--- config.mk ---
export PLATFORM = ihp-sg13g2
export DESIGN_NAME = nabp_map_scheduler
export DESIGN_NICKNAME = d
export VERILOG_FILES = /design/src/rtl/nabp_pkg.sv /design/src/rtl/nabp_map_sched_counter.sv /design/src/rtl/nabp_map_scheduler.sv
export SDC_FILE = /design/constraint.sdc
export NUM_CORES = 1
export LEC_CHECK = 0
export BUFFER_PORTS_ARGS = -buffer_cell sg13g2_buf_4
export CELL_PAD_IN_SITES_DETAIL_PLACEMENT = 1
export CELL_PAD_IN_SITES_GLOBAL_PLACEMENT = 1
export CORE_MARGIN = 25
export CORE_UTILIZATION = 45
export DETAILED_ROUTE_END_ITERATION = 10
export PLACE_DENSITY = 0.84
export SLEW_MARGIN = 20
export SYNTH_ARGS = -nofsm -noshare
export SYNTH_HDL_FRONTEND = slang
export SYNTH_SLANG_ARGS = --single-unit
--- constraint.sdc ---
create_clock -name clk -period 2.7 [get_ports clk]
set_input_delay 0.135 -clock clk [delete_from_list [all_inputs] [get_ports clk]]
set_output_delay 0.135 -clock clk [all_outputs]
set_load 0.05 [all_outputs]
--- src/rtl/nabp_pkg.sv ---
// nabp_pkg: shared widths, fixed-point accumulator types and scheduler state encoding
// for the projection-line mapper datapath.
package nabp_pkg;
    localparam int kAngleLength   = 9;
    localparam int kPartWidth     = 3;
    localparam int kAccuInitWidth = 24;
    localparam int kAccuBaseWidth = 20;

    typedef logic signed [kAccuInitWidth-1:0] tMapAccuInit;
    typedef logic signed [kAccuBaseWidth-1:0] tMapAccuBase;

    typedef enum logic [2:0] {S_IDLE, S_FETCH, S_LOAD, S_KICK, S_RUN, S_DONE} sched_state_e;

    function automatic tMapAccuInit widen_base(input tMapAccuBase b);
        return tMapAccuInit'(b);
    endfunction
endpackage

--- src/rtl/nabp_map_sched_counter.sv ---
// nabp_map_sched_counter: nested partition/angle counter; partition is the inner digit,
// both wrap to zero after the final pass so the next frame starts clean.
module nabp_map_sched_counter
    import nabp_pkg::*;
#(
    parameter int kNoOfAngles = 180,
    parameter int kNoOfParts  = 4
) (
    input  logic                    clk,
    input  logic                    reset_n,
    input  logic                    clear_i,
    input  logic                    step_i,
    output logic [kAngleLength-1:0] angle_o,
    output logic [kPartWidth-1:0]   part_o,
    output logic                    last_part_o,
    output logic                    last_angle_o
);
    logic [kAngleLength-1:0] angle_q, angle_d;
    logic [kPartWidth-1:0]   part_q, part_d;

    assign last_part_o  = part_q == kPartWidth'(kNoOfParts - 1);
    assign last_angle_o = angle_q == kAngleLength'(kNoOfAngles - 1);
    assign angle_o      = angle_q;
    assign part_o       = part_q;

    always_comb begin
        part_d  = clear_i ? '0 : !step_i ? part_q : last_part_o ? '0 : part_q + kPartWidth'(1);
        angle_d = clear_i ? '0 : !(step_i && last_part_o) ? angle_q :
                  last_angle_o ? '0 : angle_q + kAngleLength'(1);
    end

    always_ff @(posedge clk or negedge reset_n) begin
        if (!reset_n) begin
            angle_q <= '0;
            part_q  <= '0;
        end else begin
            angle_q <= angle_d;
            part_q  <= part_d;
        end
    end
endmodule

--- src/rtl/nabp_map_scheduler.sv ---
// nabp_map_scheduler: walks every (angle, partition) pass of one frame, loading mapper
// accumulator constants from the angle table and handshaking each pass with the shifter.
module nabp_map_scheduler
    import nabp_pkg::*;
#(
    parameter int kNoOfAngles = 180,
    parameter int kNoOfParts  = 4
) (
    input  logic                      clk,
    input  logic                      reset_n,
    input  logic                      sc_start,
    input  logic                      sc_abort,
    output logic                      sc_busy,
    output logic                      sc_done,
    output logic                      lut_req,
    output logic [kAngleLength-1:0]   lut_angle,
    input  logic [kAccuInitWidth-1:0] lut_init,
    input  logic [kAccuBaseWidth-1:0] lut_base,
    input  logic [kAccuBaseWidth-1:0] lut_step,
    output logic [kAccuInitWidth-1:0] mp_accu_init,
    output logic [kAccuBaseWidth-1:0] mp_accu_base,
    output logic                      sh_kick,
    input  logic                      sh_ack,
    input  logic                      sh_done,
    output logic [kAngleLength-1:0]   cur_angle,
    output logic [kPartWidth-1:0]     cur_part
);
    sched_state_e state_q;
    logic         sc_busy_q, sc_done_q, lut_req_q, sh_kick_q;
    tMapAccuInit  accu_init_q;
    tMapAccuBase  accu_base_q, step_q;
    logic         last_part, last_angle, cnt_clear, cnt_step;

    // Abort outranks a coincident sh_done, so the counter must not advance on it.
    assign cnt_clear = (state_q == S_IDLE) ? sc_start : sc_abort;
    assign cnt_step  = state_q == S_RUN && sh_done && !sc_abort;

    nabp_map_sched_counter #(
        .kNoOfAngles(kNoOfAngles),
        .kNoOfParts (kNoOfParts)
    ) u_counter (
        .clk         (clk),
        .reset_n     (reset_n),
        .clear_i     (cnt_clear),
        .step_i      (cnt_step),
        .angle_o     (cur_angle),
        .part_o      (cur_part),
        .last_part_o (last_part),
        .last_angle_o(last_angle)
    );

    assign lut_angle    = cur_angle;
    assign sc_busy      = sc_busy_q;
    assign sc_done      = sc_done_q;
    assign lut_req      = lut_req_q;
    assign sh_kick      = sh_kick_q;
    assign mp_accu_init = accu_init_q;
    assign mp_accu_base = accu_base_q;

    always_ff @(posedge clk or negedge reset_n) begin
        if (!reset_n) begin
            state_q     <= S_IDLE;
            sc_busy_q   <= 1'b0;
            sc_done_q   <= 1'b0;
            lut_req_q   <= 1'b0;
            sh_kick_q   <= 1'b0;
            accu_init_q <= '0;
            accu_base_q <= '0;
            step_q      <= '0;
        end else begin
            sc_done_q <= 1'b0;
            lut_req_q <= 1'b0;
            case (state_q)
                S_IDLE: if (sc_start) begin
                    state_q   <= S_FETCH;
                    sc_busy_q <= 1'b1;
                    lut_req_q <= 1'b1;
                end
                S_FETCH: state_q <= S_LOAD;
                // Table data is valid only in this cycle, one cycle after lut_req.
                S_LOAD: begin
                    state_q     <= S_KICK;
                    sh_kick_q   <= 1'b1;
                    accu_init_q <= lut_init;
                    accu_base_q <= lut_base;
                    step_q      <= lut_step;
                end
                S_KICK: if (sh_ack) begin
                    state_q   <= S_RUN;
                    sh_kick_q <= 1'b0;
                end
                S_RUN: if (sh_done) begin
                    if (!last_part) begin
                        state_q     <= S_KICK;
                        sh_kick_q   <= 1'b1;
                        accu_init_q <= accu_init_q + widen_base(step_q);
                    end else if (!last_angle) begin
                        state_q   <= S_FETCH;
                        lut_req_q <= 1'b1;
                    end else begin
                        state_q   <= S_DONE;
                        sc_done_q <= 1'b1;
                    end
                end
                S_DONE: begin
                    state_q   <= S_IDLE;
                    sc_busy_q <= 1'b0;
                end
                default: state_q <= S_IDLE;
            endcase
            if (sc_abort && state_q != S_IDLE) begin
                state_q   <= S_IDLE;
                sc_busy_q <= 1'b0;
                sc_done_q <= 1'b0;
                lut_req_q <= 1'b0;
                sh_kick_q <= 1'b0;
            end
        end
    end
endmodule

==> metrics.txt, run 1 <==
status=complete, but fails checks; failing checks=fanout limit; hold endpoint=mp_accu_base[11]; top cells by count, synth=83 x dfrbpq_1, 76 x o21ai_1, 41 x nand2_1; DP HPWL=20.29 mm; clk sinks=a little over 80; simple-gate area share of the yosys netlist=between 20% and 30%; Die Span Y=roughly 200 um; die width=approximately 200 um; yosys warns=1; mux cell area share after synthesis=7.330%; drt pass-1 iters=4; CTS Buf Count=17; GR Util All Layers=9.102%; Routed WL per cell=between 30 and 40 um; CP max stage delay=between 0.4 and 0.5 ns; Routed WL=about 26 mm; Crit path max-delay family=simple AND/OR/NAND/NOR gates; largest family of logic cells by synthesized area=simple AND/OR/NAND/NOR gates; worst reg2reg path depth=10; clock buffer depth=2; power per cell area=about 580 nW/um^2; Worst Setup Start Kind=flip-flop; initial antenna violation count=0; vias=between 5,000 and 6,000; fin worst setup slack=~0.6 ns; hold path depth=2; crit path buf inv count=1; Core Region=20,960 sq um; clock insertion delay at the later pin of the skew report=roughly 0.3 ns; fraction of layout cells with a size suffix above 1=between 20% and 30%; Slew @ Worst Pin=~0.49 ns; top area cells in the synthesized netlist=dfrbpq_1 42%, mux2_1 7.3%, o21ai_1 7.1%; Max VDD drop=between 20,000 and 25,000 uV; hold wc startpoint=lut_base[11]; total chip power=just over 7 mW; element type at the critical path end=flip-flop; cell taking the most area after synthesis=dfrbpq_1; Fmax=476.0 MHz; n_diodes=0; CTS tree=done; worst min path class=in2reg; vias in the first global route=around 5,400; Seq cells post-synth=between 80 and 90; xor-xnor portion of the synthesized cell area=3.609%; FF-to-FF setup slack=between 0.5 and 0.6 ns; Post-Synthesis Mean Instance Area=between 15 and 20 sq um; Antenna Nets Post-Route=0; Initial Utilization=a little under half; row count=38; H-tree level count=4; Metal4 wire len=roughly 860 um; first-pass GRT wire length=~40 mm; routability cong.=roughly 0.57; FILL cells=approximately 1,400; Worst Path Required=2.88 ns; fin cells=~800; largest net degree at the start of global routing=17; Final period util=slightly below 80%; P&R area growth vs syn=29.00%; port bufs=approximately 140; Synth top area share=between 40 and 50%; beginning of the critical path=mp_accu_init[8]; crit-path cells=and2_1 -> nand2b_2 -> nor4_2 -> nand4_1 -> a22oi_1 -> buf_1 -> nand3b_1 -> nand4_1 -> o21ai_1 -> nand2_1; DRC errors left=0; CP dominant cell by count=nand4_1; end-of-flow core utilization=59.42%; Via density=about 6.5; Crit Path Max Fanout=8; reg-to-reg critical path endpoint=mp_accu_init[16]; max cap viols=0; Worst-path clk slew=0.03 ns; CP max stage cell=nand4_1; initial DRC count=~510; dpl cells=755; syn_nets=slightly below 700; top layer reached by signal wires=Metal4; clk_skew=between 0.01 and 0.015 ns; Stages on worst setup path=10; Metal2 Wirelength=between 10 and 15 mm; root buffer cell=buf_8; Slew HR=around four fifths; Crit Path Class=reg2reg; RSZ-0062 raised after global routing=false; Die Area=roughly 39,000 sq um; post-synthesis sequential area ratio=between 40% and 50%; fin crit period=2.101 ns; Tapcell Cnt=0; nets=~860; synth unique cells=38; IO Count=approximately 140; setup repair bufs after CTS=0; grt total ovfl=0; setup_tns=0 ns; Compound-Gate Fraction of Synth Area=15.63%; post-synthesis instance total=~630; WP data arrival=approximately 2.3 ns; DR WL Metal3=between 10 and 15 mm; Post-Place Worst Slack=0.6476 ns; Synth Flop Type=dfrbpq_1; most common cell in the netlist=dfrbpq_1; # setup viols final=0; reg2reg start=mp_accu_init[8]; Hold-fix buffers, CTS=5; Final Slew Violations=0; CTS resizes=0; final hold violations=0; max-fanout violation count=1; leakage power=around 550 nW; synthesized area=about 9700 sq um
-- power by group --
group	total, mW	internal, mW	switching, mW
clock	1.33	0.901	0.430
combinational	3.16	1.27	1.89
sequential	2.71	2.34	0.366
total	7.20	4.51	2.69
-- kinds of logic (layout without fill, tap and decap cells) --
kind of cell,count (synthesis),count (layout)
xor+xnor,24,24
flops,83,83
buf+inv,88,260
mux,39,39
compound gates,149,149
simple gates,243,243
-- stage by stage --
stage	hold WS [ns]	instance area [sq um]
final	0.03172	12450
after global routing	0.0007790	12450
after CTS	0.005010	12320
after detailed placement	0.2882	11420
after global placement	0.2832	11420
after floorplan	0.2306	9654
-- worst max-delay path by stage --
stage                            end  slack [ns]
detailed placement  mp_accu_init[16]        0.65
global route        mp_accu_init[16]        0.44
finish              mp_accu_init[16]        0.60
floorplan           mp_accu_init[20]        0.98
global placement    mp_accu_init[16]        0.80
CTS                 mp_accu_init[16]        0.63
-- layer usage --
| layer | vias up | global-route usage [%] |
|---|---|---|
| Metal1 | 2589 | - |
| Metal2 | 2492 | 24.62 |
| Metal3 | 106 | 12.78 |
| Metal4 | 0 | 0.3758 |
| Metal5 | - | 0 |
-- worst reg2reg max path: cells and delay by family (launching register included) --
family / cells / stage delay [ns]
AO/OA/AOI/OAI: 2 / 0.39
AND/OR/NAND/NOR: 7 / 1.16
buffers and inverters: 1 / 0.20
flip-flops: 1 / 0.23
-- state kept, by name (all words and copies together), names as in the netlist --
name / flops
mp_accu_base: 20
u_counter.part_o: 3
mp_accu_init: 24
state_q: 3
step_q: 20
sh_kick: 1
u_counter.angle_o: 9
lut_req: 1
sc_busy: 1
sc_done: 1
-- cells in the final DEF, fill, tap and decap left out, types with 3 or more instances in the layout --
master / n
dfrbpq_1: 83
xnor2_1: 11
a221oi_1: 7
or2_1: 15
nand4_1: 11
nand3_1: 39
nor3_1: 20
buf_16: 16
inv_1: 40
nor4_1: 10
and3_1: 7
nand2_1: 41
inv_2: 3
xor2_1: 13
a21oi_1: 23
o21ai_1: 76
or3_1: 5
nor2b_1: 9
mux2_1: 39
nand3b_1: 12
nand2b_1: 14
dlygate4sd3_1: 13
a21o_1: 19
a22oi_1: 22
buf_1: 48
and2_1: 12
buf_4: 138
nor2_1: 36
-- area by class of cell --
| type | instances | area, sq um | share of cell area (%) |
|---|---|---|---|
| repair buffers | 200 | 2573 | 20.66 |
| flip-flops and latches | 83 | 4066 | 32.65 |
| multi-input cells | 455 | 4826 | 38.75 |
| inverters | 30 | 168.7 | 1.355 |
| clock buffers | 17 | 749.3 | 6.017 |
| clock inverters | 13 | 70.76 | 0.5682 |
(Power assumes the default switching activity.)
==> run 2, diff against run 1 <==
--- a/config.mk
+++ b/config.mk
@@ -9,9 +9,9 @@
 export CELL_PAD_IN_SITES_DETAIL_PLACEMENT = 1
 export CELL_PAD_IN_SITES_GLOBAL_PLACEMENT = 1
 export CORE_MARGIN = 25
-export CORE_UTILIZATION = 45
+export CORE_UTILIZATION = 43
 export DETAILED_ROUTE_END_ITERATION = 10
-export PLACE_DENSITY = 0.84
+export PLACE_DENSITY = 0.8
 export SLEW_MARGIN = 20
 export SYNTH_ARGS = -nofsm -noshare
 export SYNTH_HDL_FRONTEND = slang
==> constraint.sdc (replaced) <==
create_clock -name clk -period 2.1 [get_ports clk]
set_input_delay 0.105 -clock clk [delete_from_list [all_inputs] [get_ports clk]]
set_output_delay 0.105 -clock clk [all_outputs]
set_load 0.05 [all_outputs]
==> run 2 against run 1 <==
The run still ends with fanout limit unresolved. Register-to-register slack worse by 0.38 ns. Fmax is 12% higher. Sequential power is 30% higher. First-iteration DRC count is 21% lower. Clock skew is 0.0043 ns lower. Core utilization is 0.62 points lower. Cell count is 4.1% higher. Critical path depth stayed put. Routed wire length is 2.4% higher. Combinational power is 30% higher. Non-clock buffer count is 33 higher. Critical endpoint unchanged.
==> metrics.txt, run 2 (synthesized netlist as in run 1, its figures left out) <==
# setup viols final=0 (unchanged); fraction of layout cells with a size suffix above 1=20.58% (-0.73 points); drt pass-1 iters=4 (unchanged); Seq pwr share=37.6% (about the same); CP max stage cell=a22oi_1; worst min path class=in2async; Antenna Nets Post-Route=0 (unchanged); Max VDD drop=18,200 uV (-22%); Routed WL=26.82 mm (+2.4%); routability cong.=0.5190 (-8.8%); RSZ-0062 raised after global routing=false; CTS Buf Count=17 (unchanged); most frequent cells in the layout=138 x buf_4, 83 x dfrbpq_1, 76 x o21ai_1; clock buffer depth=2 (unchanged); clk sinks=83 (unchanged); root buffer cell=buf_8; Metal4 wire len=560 um (-35%); grt total ovfl=0 (unchanged); Fmax=532.4 MHz (+12%); power per cell area=722.4 nW/um^2 (+25%); status=complete, but fails checks; max reg flops=24 (unchanged); crit-path cells=buf_1 -> o21ai_1 -> nand4_1 -> a221oi_1 -> a22oi_1 -> buf_1 -> o21ai_1 -> nand4_1 -> o21ai_1 -> nand2_1; DRC errors left=0 (unchanged); end-of-flow core utilization=58.80% (-0.62 points); Logic pwr share=43.8% (about the same); CP dominant cell by count=o21ai_1; Worst Path Required=2.28 ns (-0.60 ns); P_sw=3.509 mW (+30%); Metal2 Wirelength=15.99 mm (+7.0%); final hold violations=0 (unchanged); leakage power=589.1 nW (+7.7%); internal power=5.839 mW (+29%); Slew @ Worst Pin=0.4053 ns (-0.08432 ns); Final Slew Violations=0 (unchanged); CP max stage delay=0.30 ns (-0.11 ns); Via density=6.466 (-0.53%); vias=5,373 (+3.6%); vias in the first global route=5,555 (+2.2%); die width=199.8 um (+1.7%); nets=890 (+3.9%); port bufs=138 (unchanged); Crit Path Max Fanout=8 (unchanged); Routed WL per cell=32.28 um (-1.7%); hold slack final=0.01717 ns (-0.01455 ns); CTS tree=done; cell area after placement=11,470 sq um (+0.40%); row count=39 (+2.6%); DP HPWL=19.94 mm (-1.7%); max cap viols=0 (unchanged); clock insertion delay at the later pin of the skew report=0.30 ns (about the same); post-route cell area=12,940 sq um (+3.9%); Die Area=39,940 sq um (+3.5%); FILL cells=1,423 (+3.8%); P&R area growth vs syn=34.03%; n_diodes=0 (unchanged); Sw Ratio=37.53% (+0.18 points); Worst Setup Start Kind=flip-flop; Clock power frac=18.6% (about the same); DR WL Metal3=10.27 mm (-1.1%); WP data arrival=2.06 ns (-0.22 ns); crit path buf inv count=2 (+1); commonest non-fill, non-tap cell in the layout=buf_4; Core Region=22,010 sq um (+5.0%); initial DRC count=406 (-21%); largest net degree at the start of global routing=17 (unchanged); Die Span Y=199.8 um (+1.7%); CTS resizes=0 (unchanged); first-pass GRT wire length=40.27 mm (+0.90%); fin crit period=1.878 ns (-0.2228 ns); GR Util All Layers=8.955% (-0.15 points); IO Count=139 (unchanged); element type at the critical path end=flip-flop; Tapcell Cnt=0 (unchanged); Final period util=89.44% (+12 points); H-tree level count=4 (unchanged); failing checks=fanout limit; Post-Place Worst Slack=0.2482 ns (-0.3994 ns); Worst-path clk slew=0.03 ns (about the same); Crit Path Class=reg2reg; Slew HR=83.84% (+3.4 points); max-fanout violation count=1 (unchanged); setup_tns=0 ns (unchanged); initial antenna violation count=0 (unchanged); Crit path max-delay family=compound AO/OA/AOI/OAI gates; Initial Utilization=43.87% (-2.2 points); fin worst setup slack=0.2217 ns (-0.3772 ns); clk_skew=0.007517 ns (-0.004344 ns)
-- run 2: changes by cell type in the layout (fill, tap and decap cells not counted), sizes merged --
cell	delta
buf	+6
dlygate4sd3	+27
-- run 2: final timing paths --
path                                     startpoint                   to  depth (start not counted)  slack [ns]
worst max-delay path                     step_q[10]     mp_accu_init[16]                         10        0.22
worst min-delay path                        reset_n              lut_req                          1        0.02
worst max register to register           step_q[10]     mp_accu_init[16]                         10        0.22
worst min register to register  u_counter.part_o[2]  u_counter.part_o[2]                          1        0.31
max in group asynchronous                   reset_n     mp_accu_base[18]                          4        1.37
min in group clk                           sc_start              lut_req                          2        0.02
-- run 2: power groups by stage --
stage	clock network (mW)	logic [mW]	registers [mW]
after floorplan	0	2.38	3.97
after global routing	1.82	4.42	3.58
after detailed placement	0	3.97	3.50
after CTS	1.73	4.05	3.49
after global placement	0	3.86	3.47
final	1.74	4.10	3.52
-- run 2: cell type report --
| cell class | count | area [sq um] | area share, % |
|---|---|---|---|
| Multi-Input combinational cell | 455 | 4826 | 37.30 |
| Sequential cell | 83 | 4066 | 31.42 |
| Timing Repair Buffer | 233 | 3059 | 23.64 |
| Clock buffer | 17 | 749.3 | 5.791 |
| Inverter | 30 | 168.7 | 1.304 |
| Clock inverter | 13 | 70.76 | 0.5468 |
-- run 2: worst reg2reg max path, stage by stage, from the launching register on --
cell	delay [ns]
dfrbpq_1	0.22
buf_1	0.14
o21ai_1	0.14
nand4_1	0.15
a221oi_1	0.22
a22oi_1	0.30
buf_1	0.17
o21ai_1	0.11
nand4_1	0.12
o21ai_1	0.12
nand2_1	0.06
-- run 2: through the flow --
| step | power [mW] | cells |
|---|---|---|
| 2_1_floorplan | 6.348 | 626 |
| 3_3_place_gp | 7.325 | 761 |
| 5_1_grt | 9.825 | 831 |
| 6_report | 9.348 | 831 |
| 3_5_place_dp | 7.467 | 761 |
| 4_1_cts | 9.272 | 827 |
-- run 2: layer usage --
metal | track usage, % | part of all wire [%] | vias to the layer above
Metal1 | - | - | 2670
Metal2 | 25.16 | 60 | 2594
Metal3 | 12.11 | 38 | 109
Metal4 | 0.04480 | 2.1 | 0
Metal5 | 0 | 0 | -
-- run 2: what timing repair did --
action,CTS,global route
hold endpoints to repair,36,4
hold buffers,36,4
setup buffers,0,0
